File: config.mk
export PLATFORM = asap7
export DESIGN_NAME = mul_add_arbiter
export DESIGN_NICKNAME = d
export VERILOG_FILES = /design/src/rtl/mul_add_arbiter.sv
export SDC_FILE = /design/constraint.sdc
export NUM_CORES = 1
export LEC_CHECK = 0
export BUFFER_PORTS_ARGS = -buffer_cell BUFx2_ASAP7_75t_R
export CORE_ASPECT_RATIO = 1.4
export CORE_UTILIZATION = 52
export CORNER = BC
export CTS_CLUSTER_DIAMETER = 15
export DETAILED_ROUTE_END_ITERATION = 8
export PLACE_DENSITY = 0.87
export SETUP_SLACK_MARGIN = 50.0
export SLEW_MARGIN = 25
export SYNTH_ARGS = -nofsm -noshare
export SYNTH_HDL_FRONTEND = slang
export SYNTH_SLANG_ARGS = --single-unit
File: constraint.sdc
# times in ps, capacitances in fF
create_clock -name CLK -period 300 [get_ports CLK]
set_input_delay 45 -clock CLK [delete_from_list [all_inputs] [get_ports CLK]]
set_output_delay 45 -clock CLK [all_outputs]
set_load 0.5 [all_outputs]
File: src/rtl/mul_add_arbiter.sv
// Round-robin front end for a shared multiply-add unit. Each requester gets
// at most one operation outstanding; its result is parked in a per-requester
// response register until the requester takes it.
module mul_add_arbiter #(
   parameter int N_REQ   = 4,
   parameter int LATENCY = 2
) (
   input  logic                 CLK,
   input  logic                 resetn,
   input  logic                 en,
   input  logic [N_REQ-1:0]     req_valid,
   output logic [N_REQ-1:0]     req_ready,
   input  logic [8*N_REQ-1:0]   req_a,
   input  logic [8*N_REQ-1:0]   req_b,
   input  logic [7*N_REQ-1:0]   req_c,
   input  logic [N_REQ-1:0]     req_signed,
   output logic [7:0]           mac_a,
   output logic [7:0]           mac_b,
   output logic [6:0]           mac_c,
   output logic                 mac_signed,
   output logic                 mac_valid,
   input  logic [19:0]          mac_result,
   output logic [N_REQ-1:0]     rsp_valid,
   output logic [20*N_REQ-1:0]  rsp_data,
   input  logic [N_REQ-1:0]     rsp_ready
);

   localparam int IW = $clog2(N_REQ);

   typedef struct packed {
      logic [7:0] a;
      logic [7:0] b;
      logic [6:0] c;
      logic       s;
   } op_t;

   logic [N_REQ-1:0][7:0]  a_arr, b_arr;
   logic [N_REQ-1:0][6:0]  c_arr;

   op_t                    op_q, op_d;
   logic [N_REQ-1:0]       busy_q, busy_d, elig, gnt, hs;
   logic [IW-1:0]          rr_ptr_q, rr_ptr_d, gnt_idx;
   logic [IW:0]            cand;
   logic                   gnt_any;

   // vld_pipe_q[0] is the issue stage (drives mac_valid); stage LATENCY lines
   // up with mac_result from the unit.
   logic [LATENCY:0]           vld_pipe_q;
   logic [LATENCY:0][IW-1:0]   idx_pipe_q;

   logic [N_REQ-1:0]          rsp_valid_q, rsp_valid_d;
   logic [N_REQ-1:0][19:0]    rsp_data_q, rsp_data_d;

   assign a_arr = req_a;
   assign b_arr = req_b;
   assign c_arr = req_c;

   // busy is purely registered; reset also masks eligibility so req_ready is
   // low for the whole time resetn is asserted.
   assign elig = {N_REQ{en & resetn}} & req_valid & ~busy_q;
   assign hs   = rsp_valid_q & rsp_ready;

   // Round-robin search starting at rr_ptr_q; first eligible requester wins.
   always_comb begin
      gnt     = '0;
      gnt_idx = '0;
      gnt_any = 1'b0;
      cand    = '0;
      for (int off = 0; off < N_REQ; off++) begin
         cand = {1'b0, rr_ptr_q} + (IW+1)'(off);
         if (cand >= (IW+1)'(N_REQ)) cand = cand - (IW+1)'(N_REQ);
         if (!gnt_any && elig[cand[IW-1:0]]) begin
            gnt_any = 1'b1;
            gnt_idx = cand[IW-1:0];
         end
      end
      if (gnt_any) gnt[gnt_idx] = 1'b1;
   end

   // Pointer advance, operand capture and busy tracking for the next edge.
   always_comb begin
      rr_ptr_d = rr_ptr_q;
      op_d     = op_q;
      if (gnt_any) begin
         rr_ptr_d = (gnt_idx == IW'(N_REQ-1)) ? '0 : gnt_idx + 1'b1;
         op_d     = '{a: a_arr[gnt_idx], b: b_arr[gnt_idx],
                      c: c_arr[gnt_idx], s: req_signed[gnt_idx]};
      end
      // grants only hit idle requesters and handshakes only busy ones
      busy_d = (busy_q | gnt) & ~hs;
   end

   // Result return: final tag stage steers mac_result into its requester slot.
   always_comb begin
      rsp_valid_d = rsp_valid_q & ~rsp_ready;
      rsp_data_d  = rsp_data_q;
      if (vld_pipe_q[LATENCY]) begin
         rsp_valid_d[idx_pipe_q[LATENCY]] = 1'b1;
         rsp_data_d[idx_pipe_q[LATENCY]]  = mac_result;
      end
   end

   // State registers; reset drops everything in flight.
   always_ff @(posedge CLK or negedge resetn) begin
      if (!resetn) begin
         rr_ptr_q    <= '0;
         op_q        <= '0;
         busy_q      <= '0;
         vld_pipe_q  <= '0;
         idx_pipe_q  <= '0;
         rsp_valid_q <= '0;
         rsp_data_q  <= '0;
      end else begin
         rr_ptr_q    <= rr_ptr_d;
         op_q        <= op_d;
         busy_q      <= busy_d;
         vld_pipe_q  <= {vld_pipe_q[LATENCY-1:0], gnt_any};
         idx_pipe_q  <= {idx_pipe_q[LATENCY-1:0], gnt_idx};
         rsp_valid_q <= rsp_valid_d;
         rsp_data_q  <= rsp_data_d;
      end
   end

   assign req_ready  = gnt;
   assign mac_a      = op_q.a;
   assign mac_b      = op_q.b;
   assign mac_c      = op_q.c;
   assign mac_signed = op_q.s;
   assign mac_valid  = vld_pipe_q[0];
   assign rsp_valid  = rsp_valid_q;
   assign rsp_data   = rsp_data_q;

endmodule

Word-level counts from Yosys, hierarchy flattened
Index checks and enable logic that the tools add are counted.
{"block": "classes", "n_mux": 38, "n_reduce_logical": 8, "n_lt_le_gt_ge": 12, "addsub": 8, "bitwise": 11, "eq_ne": 1}
{"cell": "$bwmux W80", "count": 1}
{"cell": "$demux W20 S2", "count": 1}
{"cell": "$bmux W8 S2", "count": 2}
{"cell": "$and A4 B4 Y4", "count": 5}
{"cell": "$mux W20", "count": 1}
{"cell": "$lt A2 B3 Y1 const B", "count": 6}
{"cell": "$mux W2", "count": 9}
{"cell": "$mux W8", "count": 2}
{"cell": "$bmux W7 S2", "count": 1}
{"cell": "$not A4 Y4", "count": 3}
{"cell": "$mux W1", "count": 11}
{"cell": "$bmux W1 S2", "count": 5}
{"cell": "$ge A3 B3 Y1 const B", "count": 3}
{"cell": "$mux W4", "count": 2}
{"cell": "$or A4 B4 Y4", "count": 2}
{"cell": "$sub A2 B1 Y2 const B", "count": 4}
{"cell": "$mux W7", "count": 1}
{"cell": "$add A2 B2 Y3 const B", "count": 2}
{"cell": "$logic_and A1 B1 Y1", "count": 5}
{"cell": "$demux W1 S2", "count": 2}
{"cell": "$ge A2 B1 Y1 const B", "count": 2}
{"cell": "$add A2 B1 Y3 const B", "count": 1}
{"cell": "$ge A2 B3 Y1 const B", "count": 1}
{"cell": "$logic_not A1 Y1", "count": 3}
{"cell": "3 further kinds", "count": 3}
{"block": "totals", "inputBits": 127, "out_inout_bits": 113, "wordCells": 93, "regBits": 123}

Logic depth before layout (Yosys ltp)
Gate-level depths: netlist of the first run.
{"block": "logic_depth", "depth_word": 22, "ltp_mapped": 9, "mapped_depth_nobuf": 7}

Worst setup path before layout of the first run
No wires, ideal clock.
{"block": "synth_path", "path_kind": "flip-flop to flip-flop", "start": "reg busy_q[1]", "end": "reg op_q, in the netlist mac_a[7]", "path_buffers": 1, "setup_time_ps": 14.7, "path_slack_ps": 80.8, "stages_incl_launch_ff": 8, "arrival_ps": 204.6, "required_ps": 285.3, "synth_period_minus_slack_ps": 219.2, "path_cell_list": "DFFASRHQNx1 > AND4x1 > NOR2x1 > AO21x2 > AOI211x1 > BUFx6f > AO221x1 > OA22x2"}
{"block": "synth_via", "elab_chain_len": 16, "elab_cells_between_ends": 26, "classes_between": "18 x mux; 2 x bitwise; 6 x reduce/logical"}
{"item": "start, declared", "line": "41", "rtl": "logic [N_REQ-1:0] busy_q, busy_d, elig, gnt, hs;"}
{"item": "start signal, assigned", "line": "116", "rtl": "busy_q <= busy_d;"}
{"item": "$not A4 Y4 (*)", "line": "60", "rtl": "assign elig = {N_REQ{en & resetn}} & req_valid & ~busy_q;"}
{"item": "$and A4 B4 Y4 (*)", "line": "60"}
{"item": "$bmux W1 S2", "line": "72", "rtl": "if (!gnt_any && elig[cand[IW-1:0]]) begin"}
{"item": "$mux W1 (not written as such)", "line": "72"}
{"item": "$mux W1", "line": "72"}
{"item": "$logic_not A1 Y1", "line": "72"}
{"item": "$logic_and A1 B1 Y1", "line": "72"}
{"item": "$mux W1", "line": "72"}
{"item": "$logic_not A1 Y1", "line": "72"}
{"item": "$logic_and A1 B1 Y1", "line": "72"}
{"item": "$mux W1", "line": "72"}
{"item": "$logic_not A1 Y1", "line": "72"}
{"item": "$logic_and A1 B1 Y1", "line": "72"}
{"item": "$mux W2", "line": "72"}
{"item": "$bmux W8 S2", "line": "86", "rtl": "op_d = '{a: a_arr[gnt_idx], b: b_arr[gnt_idx],"}
{"item": "$mux W8 (not written as such)", "line": "86"}
{"item": "end signal, assigned", "line": "115", "rtl": "op_q <= op_d;"}
{"item": "end, declared", "line": "40", "rtl": "op_t op_q, op_d;"}
Mark *: on every way between the ends. The rest lies on a longest branch, timed or not. The select of a mux whose other input is x is not followed.
A chain may end at the register's enable or synchronous reset.

Worst setup path in the final report of the first run
{"block": "layout_path", "start": "reg busy_q[0]", "end": "out req_ready[2]"}
{"block": "layout_via", "elab_chain_len": 19, "elab_cells_between_ends": 30, "classes_between": "2 x order compare; 19 x mux; 2 x bitwise; 7 x reduce/logical"}
{"item": "$not A4 Y4 (*)", "line": "60"}
{"item": "$and A4 B4 Y4 (*)", "line": "60"}
{"item": "$bmux W1 S2", "line": "72"}
{"item": "$mux W1 (not written as such)", "line": "72"}
{"item": "$mux W1", "line": "72"}
{"item": "$logic_not A1 Y1", "line": "72"}
{"item": "$logic_and A1 B1 Y1", "line": "72"}
{"item": "$mux W1", "line": "72"}
{"item": "[... 3 more ...]"}
{"item": "$logic_not A1 Y1", "line": "72"}
{"item": "$logic_and A1 B1 Y1", "line": "72"}
{"item": "$mux W2", "line": "72"}
{"item": "$lt A2 B3 Y1 (not written as such) or $ge A2 B1 Y1 (tied branches)", "line": "77", "rtl": "if (gnt_any) gnt[gnt_idx] = 1'b1;"}
{"item": "$logic_and A1 B1 Y1 (not written as such)", "line": "77"}
{"item": "$mux W1 (not written as such)", "line": "77"}
{"item": "$demux W1 S2", "line": "77"}
{"item": "$mux W4 (*)", "line": "77"}
{"item": "end, declared", "line": "12", "rtl": "output logic [N_REQ-1:0] req_ready,"}
Marked as above.

==> flow_metrics.env, run 1 <==
export IMPL_wl_m4_um=313
export IMPL_leak_pwr_uw=0.0605
export IMPL_floorplan_initialDensity_pct=52.5
export IMPL_cp_arrival_ps=219
export IMPL_synthesis_instances=621
export IMPL_synth_lib_cells_used_distinct=26
export IMPL_regToRegSetupSlack_ps=62
export IMPL_drcViolationCount=0
export IMPL_tritoncts="done"
export IMPL_status="complete, no violations"
export IMPL_cp_max_fo=8
export IMPL_postSynthAreaPerCell_sq_um=0.143
export IMPL_floorplan_die_width_um=13.1
export IMPL_routed_wl_m3_um=1190
export IMPL_worstRegToRegCells=8
export IMPL_synth_most_common_cell="INVx1"
export IMPL_tns_ps=0
export IMPL_portBuffers=239
export IMPL_worstSetupEndpointType="primary output"
export IMPL_place_gp_congestion=0.553
export IMPL_drt_iter0_markers=176
export IMPL_crit_path_launch_type="flop"
export IMPL_clk_pin_slew_worst_paths_ps=12
export IMPL_criticalPathCategory="flop to primary output"
export IMPL_drt_m2_wl_um=641
export IMPL_power_density_mw_per_mm2=23200
export IMPL_total_detailed_routing_wirelength_um=2260
export IMPL_crit_path_end="req_ready[2]"
export IMPL_route_vias_total=7358
export IMPL_worst_slew_margin_rel_pct=2.96
export IMPL_finalClockSkew_ps=4.45
export IMPL_post_drt_wl_per_cell_um=1.97
export IMPL_grt_pass1_vias=7095
export IMPL_min_period_over_period_pct=88.1
export IMPL_final_min_clock_period_ps=264
export IMPL_drive_gt1_share_pct=49.0
export IMPL_worst_hold_path_type="input port to asynchronous set/reset pin"
export IMPL_clock_buffers_created_by_tritoncts=17
export IMPL_final_area_sq_um=123
export IMPL_report_final_slew_viol_count=0
export IMPL_achievable_frequency_ghz=3.78
export IMPL_post_synth_instance_area_sq_um=89.0
export IMPL_via_density_per_instance=6.39
export IMPL_grt_first_pass_wirelength_um=3470
export IMPL_drtPass1Iterations=4
export IMPL_synth_seq_cells=123
export IMPL_grt_util_all_layers_pct=12.0
export IMPL_floorplan_die_height_um=17.5
export IMPL_cts_root_buffer_cell="BUFx4"
export IMPL_post_synth_most_frequent_cells="126 x INVx1, 123 x DFFASRHQNx1, 80 x OA21x2, 59 x AND2x2, 54 x AO21x1"
export IMPL_core_region_area_sq_um=170
export IMPL_yosysTopAreaCell="DFFASRHQNx1"
export IMPL_diodes=0
export IMPL_post_dp_cell_area_sq_um=114
export IMPL_placement_rows=57
export IMPL_synth_main_ff_cell="DFFASRHQNx1"
export IMPL_clock_latency_ps=61
export IMPL_cts_max_level=4
export IMPL_cts_sinks=123
export IMPL_ys_warn_count=1
export IMPL_count_of_final_hold_check_violations=0
export IMPL_synth_top_cell_area_share_pct=52.4
export IMPL_rr_endpoint="mac_b[4]$_DFFE_PN0P_"
export IMPL_tightestPinTransition_ps=311
export IMPL_congestion_overflow_gr=0
export IMPL_setup_violations_final=0
export IMPL_clk_buf_depth=2
export IMPL_ys_top_cells_by_area="DFFASRHQNx1 52%, OA21x2 9.2%, INVx1 6.2%"
export IMPL_dp_hpwl_um=1660
export IMPL_r2r_start="busy_q[2]$_DFF_PN0_"
export IMPL_max_vdd_ir_drop_mv=12.6
export IMPL_postSynth_asyncResetShare_pct=100
export IMPL_area_of_the_die_sq_um=228
export IMPL_grt_max_degree=103
export IMPL_final_net_count=1151
export IMPL_num_io_pins=240
export IMPL_drt_antenna_violating_nets=0
export IMPL_rsz0062_at_grt="true"
export IMPL_drv_cap=0
export IMPL_synthToLayoutAreaGrowth_pct=38.5
export IMPL_ys_seq_area_share_pct=52.4
export IMPL_critical_path_required_ps=255
export IMPL_cp_startpoint="busy_q[0]$_DFF_PN0_"
==> cells in the final DEF (no fill, tap or decap) <==
| cell | instances |
|---|---|
| BUFx2 | 257 |
| INVx1 | 126 |
| DFFASRHQNx1 | 123 |
| TIEHIx1 | 123 |
| OA21x2 | 80 |
| AND2x2 | 58 |
| AO21x1 | 54 |
| BUFx3 | 38 |
| NAND2x1 | 29 |
| AND3x1 | 27 |
| AO221x1 | 25 |
| OA22x2 | 25 |
| BUFx10 | 16 |
| OAI21x1 | 8 |
| OR2x2 | 8 |
| INVx5 | 6 |
| AND4x2 | 4 |
| OR3x1 | 4 |
| AOI21x1 | 3 |
| BUFx6f | 3 |
| NOR2x1 | 2 |
| AOI211x1 | 2 |
| INVx4 | 2 |
| CKINVDCx5p33 | 2 |
| INVx3 | 2 |
| AND4x1 | 1 |
| AND5x2 | 1 |
| AO32x1 | 1 |
| AO21x2 | 1 |
| OAI22x1 | 1 |
| AND2x4 | 1 |
| OA211x2 | 1 |
| BUFx4 | 1 |
| BUFx12 | 1 |
| CKINVDCx6p67 | 1 |
==> sequential cells by signal, indices dropped and copies added (netlist names) <==
signal      cells
rr_ptr_q        2
mac_signed      1
rsp_valid       4
rsp_data       80
busy_q          4
mac_a           8
mac_b           8
idx_pipe_q      6
vld_pipe_q      3
mac_c           7
==> cell families (layout without fill, tap and decap cells) <==
family | after synthesis | after routing | share of synthesized area (%)
other | 1 | 123 | 0.0491
buffers and inverters | 161 | 455 | 9.15
and+or+nand+nor | 135 | 135 | 13.4
AOI/OAI and AO/OA | 201 | 201 | 25.0
DFF | 123 | 123 | 52.4
==> worst min path at each step <==
stage / cells past startpoint / startpoint / slack, ps / to
after detailed placement: 1 / idx_pipe_q[2]$_DFF_PN0_ / 31 / idx_pipe_q[4]$_DFF_PN0_
after floorplan: 0 / resetn / 28 / busy_q[0]$_DFF_PN0_
final: 2 / resetn / 0.02 / mac_b[3]$_DFFE_PN0P_
after CTS: 2 / mac_result[14] / 0.4 / rsp_data[74]$_DFFE_PN0P_
after global routing: 2 / mac_result[17] / 0.05 / rsp_data[77]$_DFFE_PN0P_
after global placement: 1 / idx_pipe_q[3]$_DFF_PN0_ / 31 / idx_pipe_q[5]$_DFF_PN0_
==> power by group <==
part           switching (uW)  total, uW  internal [uW]
Clock                     300        673            373
Combinational             495       1130            632
Sequential                111       1070            956
Total                     906       2870           1960
==> through the flow <==
| stage | total power [uW] | instances | hold WS [ps] | setup WS [ps] | utilization, % |
|---|---|---|---|---|---|
| 2_1_floorplan | 1740 | 743 | 28.1 | 80.8 | - |
| 3_3_place_gp | 2140 | 1077 | 30.9 | 53.1 | 67.2 |
| 3_5_place_dp | 2160 | 1077 | 31.1 | 49.3 | 67.2 |
| 4_1_cts | 2860 | 1129 | 0.415 | 36.8 | 71.8 |
| 5_1_grt | 2960 | 1151 | 0.0500 | 29.5 | 72.8 |
| 6_report | 2870 | 1151 | 0.0163 | 35.7 | 72.8 |
==> per-layer routing <==
| layer | GRT usage [%] | vias up | share of wire [%] |
|---|---|---|---|
| M3 | 26.3 | 625 | 53 |
| M7 | 0 | - | 0 |
| M1 | - | 2721 | - |
| M6 | 0 | 0 | 0 |
| M4 | 5.94 | 126 | 14 |
| M5 | 3.90 | 0 | 5.1 |
| M2 | 22.6 | 3886 | 28 |
==> final cells by class <==
type | count | area (sq um)
Clock buffer | 19 | 3.67
Clock inverter | 13 | 1.92
Fill cell | 822 | 46.2
Inverter | 126 | 5.51
Multi-Input combinational cell | 336 | 34.5
Sequential cell | 123 | 46.6
Tap cell | 114 | 3.32
Tie cell | 123 | 5.38
Timing Repair Buffer | 297 | 22.4
==> worst max-delay path: stages (launching register included) <==
cell         delay (ps)
DFFASRHQNx1          51
AND4x2               38
OA22x2               21
OAI22x1              10
AND2x4               20
BUFx2                16
==> repair_timing <==
| item | 4_1_cts | 5_1_grt |
|---|---|---|
| resized for setup | 8 | 0 |
| pin swaps | 9 | 6 |
| endpoints found under the hold margin | 5 | 16 |
| hold buffers | 5 | 16 |
| setup endpoints to repair | 4 | 4 |
| setup buffers | 15 | 6 |
Note: power is estimated with default switching activity, not from simulation.
==> run 2, diff against run 1 <==
--- a/config.mk
+++ b/config.mk
@@ -7,11 +7,11 @@
 export LEC_CHECK = 0
 export BUFFER_PORTS_ARGS = -buffer_cell BUFx2_ASAP7_75t_R
 export CORE_ASPECT_RATIO = 1.4
-export CORE_UTILIZATION = 52
+export CORE_UTILIZATION = 47
 export CORNER = BC
 export CTS_CLUSTER_DIAMETER = 15
 export DETAILED_ROUTE_END_ITERATION = 8
-export PLACE_DENSITY = 0.87
+export PLACE_DENSITY = 0.84
 export SETUP_SLACK_MARGIN = 50.0
 export SLEW_MARGIN = 25
 export SYNTH_ARGS = -nofsm -noshare
==> constraint.sdc (replaced) <==
# times in ps, capacitances in fF
create_clock -name CLK -period 236 [get_ports CLK]
set_input_delay 35.4 -clock CLK [delete_from_list [all_inputs] [get_ports CLK]]
set_output_delay 35.4 -clock CLK [all_outputs]
set_load 0.5 [all_outputs]
==> run 2 against run 1 <==
The flow now finishes with violations (negative setup slack). Sequential power up 26%. Worst hold slack better by 1.4 ps. Largest cell class unchanged. Non-clock buffer count up 27. Critical path depth up 1. Global-route usage down 0.35 points. Highest routed layer unchanged. First-iteration DRC count up 2.8%. Clock power up 26%. Setup slack worse by 64 ps. Count of clock-buffer cells in the layout up 1.
==> flow_metrics.env, run 2 (synthesis gave the netlist of run 1 again) <==
export IMPL_status="finished with violations"
export IMPL_violations_in_the_final_reports="negative setup slack"
export IMPL_drive_gt1_share_pct=50.7
export IMPL_crit_path_top_delay_cell="DFFASRHQNx1"
export IMPL_criticalPathCategory="flop to primary output"
export IMPL_m2_usage_pct=22.6
export IMPL_max_vdd_ir_drop_mv=8.18
export IMPL_cts_max_level=4
export IMPL_diodes=0
export IMPL_grt_util_all_layers_pct=11.7
export IMPL_route_vias_total=7623
export IMPL_area_of_the_die_sq_um=249
export IMPL_crit_path_launch_type="flop"
export IMPL_floorplan_die_width_um=13.6
export IMPL_drv_cap=0
export IMPL_critical_path_required_ps=201
export IMPL_placement_rows=60
export IMPL_critical_path_max_stage_delay_ps=51
export IMPL_final_min_clock_period_ps=265
export IMPL_achievable_frequency_ghz=3.78
export IMPL_global_route_usage_m3_pct=25.1
export IMPL_grt_first_pass_wirelength_um=3690
export IMPL_cts_sinks=123
export IMPL_hold_ws_ps=1.45
export IMPL_mostFrequentLayoutCell="BUFx2"
export IMPL_multi_input_comb_area_sq_um=34.7
export IMPL_place_gp_congestion=0.559
export IMPL_grt_max_degree=60
export IMPL_tightestPinTransition_ps=167
export IMPL_cts_root_buffer_cell="BUFx4"
export IMPL_cp_arrival_ps=229
export IMPL_leak_pwr_uw=0.0660
export IMPL_drtPass1Iterations=4
export IMPL_worst_hold_path_type="input port to asynchronous set/reset pin"
export IMPL_cpMostUsedCell="BUFx3"
export IMPL_total_detailed_routing_wirelength_um=2430
export IMPL_grt_most_used_layer="M3"
export IMPL_report_final_slew_viol_count=0
export IMPL_max_reg_flops=80
export IMPL_num_io_pins=240
export IMPL_drt_antenna_violating_nets=0
export IMPL_synthToLayoutAreaGrowth_pct=42.6
export IMPL_portBuffers=239
export IMPL_core_region_area_sq_um=187
export IMPL_clk_buf_depth=2
export IMPL_worst_slew_margin_rel_pct=47.9
export IMPL_area_sequential_sq_um=46.6
export IMPL_layout_cells_non_filler=1183
export IMPL_drcViolationCount=0
export IMPL_final_net_count=1178
export IMPL_grt_pass1_vias=7265
export IMPL_cpLargestDelayFamily="flip-flops"
export IMPL_floorplan_die_height_um=18.3
export IMPL_clock_latency_ps=61
export IMPL_finalClockSkew_ps=3.76
export IMPL_worstSetupEndpointType="primary output"
export IMPL_clk_pin_slew_worst_paths_ps=12
export IMPL_cp_buffers_inverters=2
export IMPL_tritoncts="done"
export IMPL_post_dp_cell_area_sq_um=115
export IMPL_final_area_sq_um=127
export IMPL_post_drt_wl_per_cell_um=2.06
export IMPL_setup_violations_final=4
export IMPL_floorplan_initialDensity_pct=47.6
export IMPL_congestion_overflow_gr=0
export IMPL_rsz0062_at_grt="true"
export IMPL_drt_iter0_markers=181
export IMPL_timing_critical_path_cells="NAND2x1 > AND4x1 > AO221x1 > AOI211x1 > BUFx3 > BUFx3"
export IMPL_placedCellCount=1091
export IMPL_grt_util_m4_pct=5.38
export IMPL_dp_hpwl_um=1710
export IMPL_mostFrequentLayoutCells="266 x BUFx2, 124 x INVx1, 123 x DFFASRHQNx1, 123 x TIEHIx1, 80 x OA21x2"
export IMPL_power_density_mw_per_mm2=29100
export IMPL_final_fill_count=897
export IMPL_cp_max_fo=3
export IMPL_via_density_per_instance=6.44
export IMPL_clock_buffers_created_by_tritoncts=17
export IMPL_min_period_over_period_pct=112
export IMPL_postLayoutSetupSlackWorst_ps=-28.7
export IMPL_count_of_final_hold_check_violations=0
-- run 2: cell types whose count changed in the layout (fill, tap and decap cells not counted), sizes merged --
cell and delta:
BUF +28, CKINVDC -2
-- run 2: path summary, 6_finish.rpt --
| kind | from | endpoint | slack [ps] | cells past startpoint |
|---|---|---|---|---|
| worst max-delay path | busy_q[1]$_DFF_PN0_ | req_ready[1] | -29 | 6 |
| worst min-delay path | resetn | mac_c[0]$_DFFE_PN0P_ | 1 | 2 |
| max in group asynchronous | resetn | rsp_data[67]$_DFFE_PN0P_ | 122 | 3 |
| min in group CLK | rsp_ready[0] | busy_q[0]$_DFF_PN0_ | 3 | 4 |
| worst min register to register | vld_pipe_q[1]$_DFF_PN0_ | vld_pipe_q[2]$_DFF_PN0_ | 28 | 1 |
| worst max register to register | busy_q[1]$_DFF_PN0_ | mac_a[7]$_DFFE_PN0P_ | 2 | 9 |
-- run 2: through the flow --
step	worst slack, ps	total power, uW	utilization, %	TNS, ps
floorplan	21.3	2220	-	0
global placement	5.56	2750	61.6	0
detailed placement	2.57	2760	61.6	0
CTS	-28.1	3680	67.1	-79.4
global route	-34.6	3800	67.8	-108
finish	-28.7	3690	67.8	-77.5
-- run 2: where the power goes --
part	internal [uW]	switching (uW)	leakage, uW	total (uW)
clock network	484	365	0.00445	849
logic	844	650	0.0476	1490
registers	1210	138	0.0139	1350
-- run 2: layout make-up --
cell class	instances	share of cell area, %
Clock buffer	20	3.03
Clock inverter	11	0.999
Inverter	126	4.36
Multi-Input combinational cell	336	27.3
Sequential cell	123	36.7
Tap cell	120	2.76
Tie cell	123	4.24
Timing Repair Buffer	324	20.5
-- run 2: routing by layer --
metal / routed length (um) / part of all wire (%)
M2: 707 / 29
M3: 1290 / 53
M4: 326 / 13
M5: 111 / 4.6
M6: 0 / 0
M7: 0 / 0
-- run 2: timing repair --
action	CTS	global route
setup buffers	15	8
endpoints found under the hold margin	32	0
cloned	5	2
setup endpoints to repair	33	51
gates resized for setup	34	17
pin swaps	41	33
hold buffers	31	0
==> run 3, diff against run 2 <==
--- a/config.mk
+++ b/config.mk
@@ -12,6 +12,7 @@
 export CTS_CLUSTER_DIAMETER = 15
 export DETAILED_ROUTE_END_ITERATION = 8
 export PLACE_DENSITY = 0.84
+export RECOVER_POWER = 50
 export SETUP_SLACK_MARGIN = 50.0
 export SLEW_MARGIN = 25
 export SYNTH_ARGS = -nofsm -noshare
==> run 3 against run 2 <==
Final cell count unchanged. Total power about the same. Critical path type unchanged. Critical path depth unchanged. The run still ends with negative setup slack unresolved. Sequential power about the same. Register-to-register slack about the same. Maximum frequency down 0.22%.
==> flow_metrics.env, run 3 (synthesis gave the netlist of run 1 again) <==
export IMPL_status="finished with violations"
export IMPL_violations_in_the_final_reports="negative setup slack"
export IMPL_worstSetupEndpointType="primary output"
export IMPL_drcViolationCount=0
export IMPL_crit_path_launch_type="flop"
export IMPL_min_period_over_period_pct=112
export IMPL_worstRegToRegCells=9
export IMPL_cts_max_level=4
export IMPL_grt_pass1_vias=7265
export IMPL_tightestPinTransition_ps=215
export IMPL_clock_latency_ps=61
export IMPL_max_vdd_ir_drop_mv=8.17
export IMPL_total_detailed_routing_wirelength_um=2430
export IMPL_drive_gt1_share_pct=50.6
export IMPL_clock_buffers_created_by_tritoncts=17
export IMPL_finalClockSkew_ps=4.05
export IMPL_place_gp_congestion=0.559
export IMPL_clk_pin_slew_worst_paths_ps=12
export IMPL_wl_m4_um=334
export IMPL_achievable_frequency_ghz=3.77
export IMPL_drt_iter0_markers=198
export IMPL_mostFrequentLayoutCell="BUFx2"
export IMPL_power_density_mw_per_mm2=29100
export IMPL_drtPass1Iterations=3
export IMPL_drt_antenna_violating_nets=0
export IMPL_top_signal_layer_used="M5"
export IMPL_setup_violations_final=4
export IMPL_final_min_clock_period_ps=265
export IMPL_via_density_per_instance=6.45
export IMPL_floorplan_die_height_um=18.3
export IMPL_criticalPathCategory="flop to primary output"
export IMPL_rsz0062_at_grt="true"
export IMPL_synthToLayoutAreaGrowth_pct=42.5
export IMPL_diodes=0
export IMPL_num_io_pins=240
export IMPL_report_final_slew_viol_count=0
export IMPL_post_drt_wl_per_cell_um=2.05
export IMPL_routed_wl_m3_um=1280
export IMPL_max_reg_flops=80
export IMPL_mostFrequentLayoutCells="272 x BUFx2, 124 x INVx1, 123 x DFFASRHQNx1, 123 x TIEHIx1, 80 x OA21x2"
export IMPL_worst_slew_margin_rel_pct=32.8
export IMPL_area_of_the_die_sq_um=249
export IMPL_final_area_sq_um=127
export IMPL_floorplan_die_width_um=13.6
export IMPL_hold_ws_ps=2.67
export IMPL_grt_max_degree=60
export IMPL_dp_hpwl_um=1710
export IMPL_route_vias_total=7632
export IMPL_core_region_area_sq_um=187
export IMPL_worst_hold_path_type="input port to flop"
export IMPL_final_net_count=1178
export IMPL_tritoncts="done"
export IMPL_postLayoutSetupSlackWorst_ps=-29.3
export IMPL_cp_arrival_ps=230
export IMPL_hold_path_depth=4
export IMPL_leak_pwr_uw=0.0657
export IMPL_drv_cap=0
export IMPL_cts_root_buffer_cell="BUFx4"
export IMPL_cp_max_fo=3
export IMPL_post_dp_cell_area_sq_um=115
export IMPL_portBuffers=239
export IMPL_drt_m2_wl_um=702
export IMPL_placement_rows=60
export IMPL_floorplan_initialDensity_pct=47.6
export IMPL_clk_buf_depth=2
export IMPL_congestion_overflow_gr=0
export IMPL_critical_path_required_ps=201
export IMPL_grt_first_pass_wirelength_um=3690
export IMPL_grt_util_all_layers_pct=11.7
export IMPL_count_of_final_hold_check_violations=0
export IMPL_cts_sinks=123
[run 3: cell count changes in the layout (fill, tap and decap cells not counted)]
cell,previous run,this run
AND3x2,2,1
BUFx3,34,28
AND3x1,25,26
BUFx2,266,272
[run 3: through the flow]
step | worst slack (ps) | power, uW | utilization, % | cells | setup TNS (ps)
3_5_place_dp | 2.57 | 2760 | 61.6 | 1091 | 0
5_1_grt | -34.6 | 3800 | 67.8 | 1183 | -108
4_1_cts | -28.1 | 3680 | 67.1 | 1173 | -79.4
6_report | -29.3 | 3690 | 67.8 | 1183 | -77.9
3_3_place_gp | 5.56 | 2750 | 61.6 | 1091 | 0
2_1_floorplan | 21.3 | 2220 | - | 743 | 0
[run 3: worst paths after layout]
kind / endpoint / from / slack (ps)
max in group asynchronous: rsp_data[67]$_DFFE_PN0P_ / resetn / 73
min: busy_q[0]$_DFF_PN0_ / rsp_ready[0] / 3
max reg2reg: mac_a[7]$_DFFE_PN0P_ / busy_q[1]$_DFF_PN0_ / 2
min in group asynchronous: mac_signed$_DFFE_PN0P_ / resetn / 13
max: req_ready[1] / busy_q[1]$_DFF_PN0_ / -29
min reg2reg: vld_pipe_q[2]$_DFF_PN0_ / vld_pipe_q[1]$_DFF_PN0_ / 29
[run 3: layout make-up]
cell class	instances	area, sq um
clock buffers	20	3.85
clock inverters	11	1.27
fillers	899	60.4
inverters	126	5.54
multi-input cells	336	34.7
flip-flops and latches	123	46.6
well taps	120	3.50
tie cells	123	5.38
repair buffers	324	26.0
[run 3: worst max-delay path, cell delays in order (launching register included)]
cell and delay (ps):
DFFASRHQNx1 51, NAND2x1 12, AND4x1 29, AO221x1 25, AOI211x1 19, BUFx3 19, BUFx3 12
[run 3: power breakdown]
group | leakage, uW | total, uW | internal [uW] | switching (uW)
combinational | 0.0474 | 1490 | 843 | 650
sequential | 0.0139 | 1350 | 1210 | 138
clock | 0.00445 | 849 | 484 | 365
total | 0.0657 | 3690 | 2540 | 1150
[run 3: routing by layer]
layer	track usage, %	up-vias
M6	0	0
M2	22.6	4043
M7	0	-
M3	25.1	673
M4	5.38	142
M1	-	2774
M5	4.06	0
[run 3: repair_timing]
action	CTS	global route
hold buffers	31	0
gates resized for setup	34	17
gates cloned	5	2
setup buffers	15	8
endpoints found under the hold margin	32	0
setup endpoints to repair	33	51
pin swaps	41	33
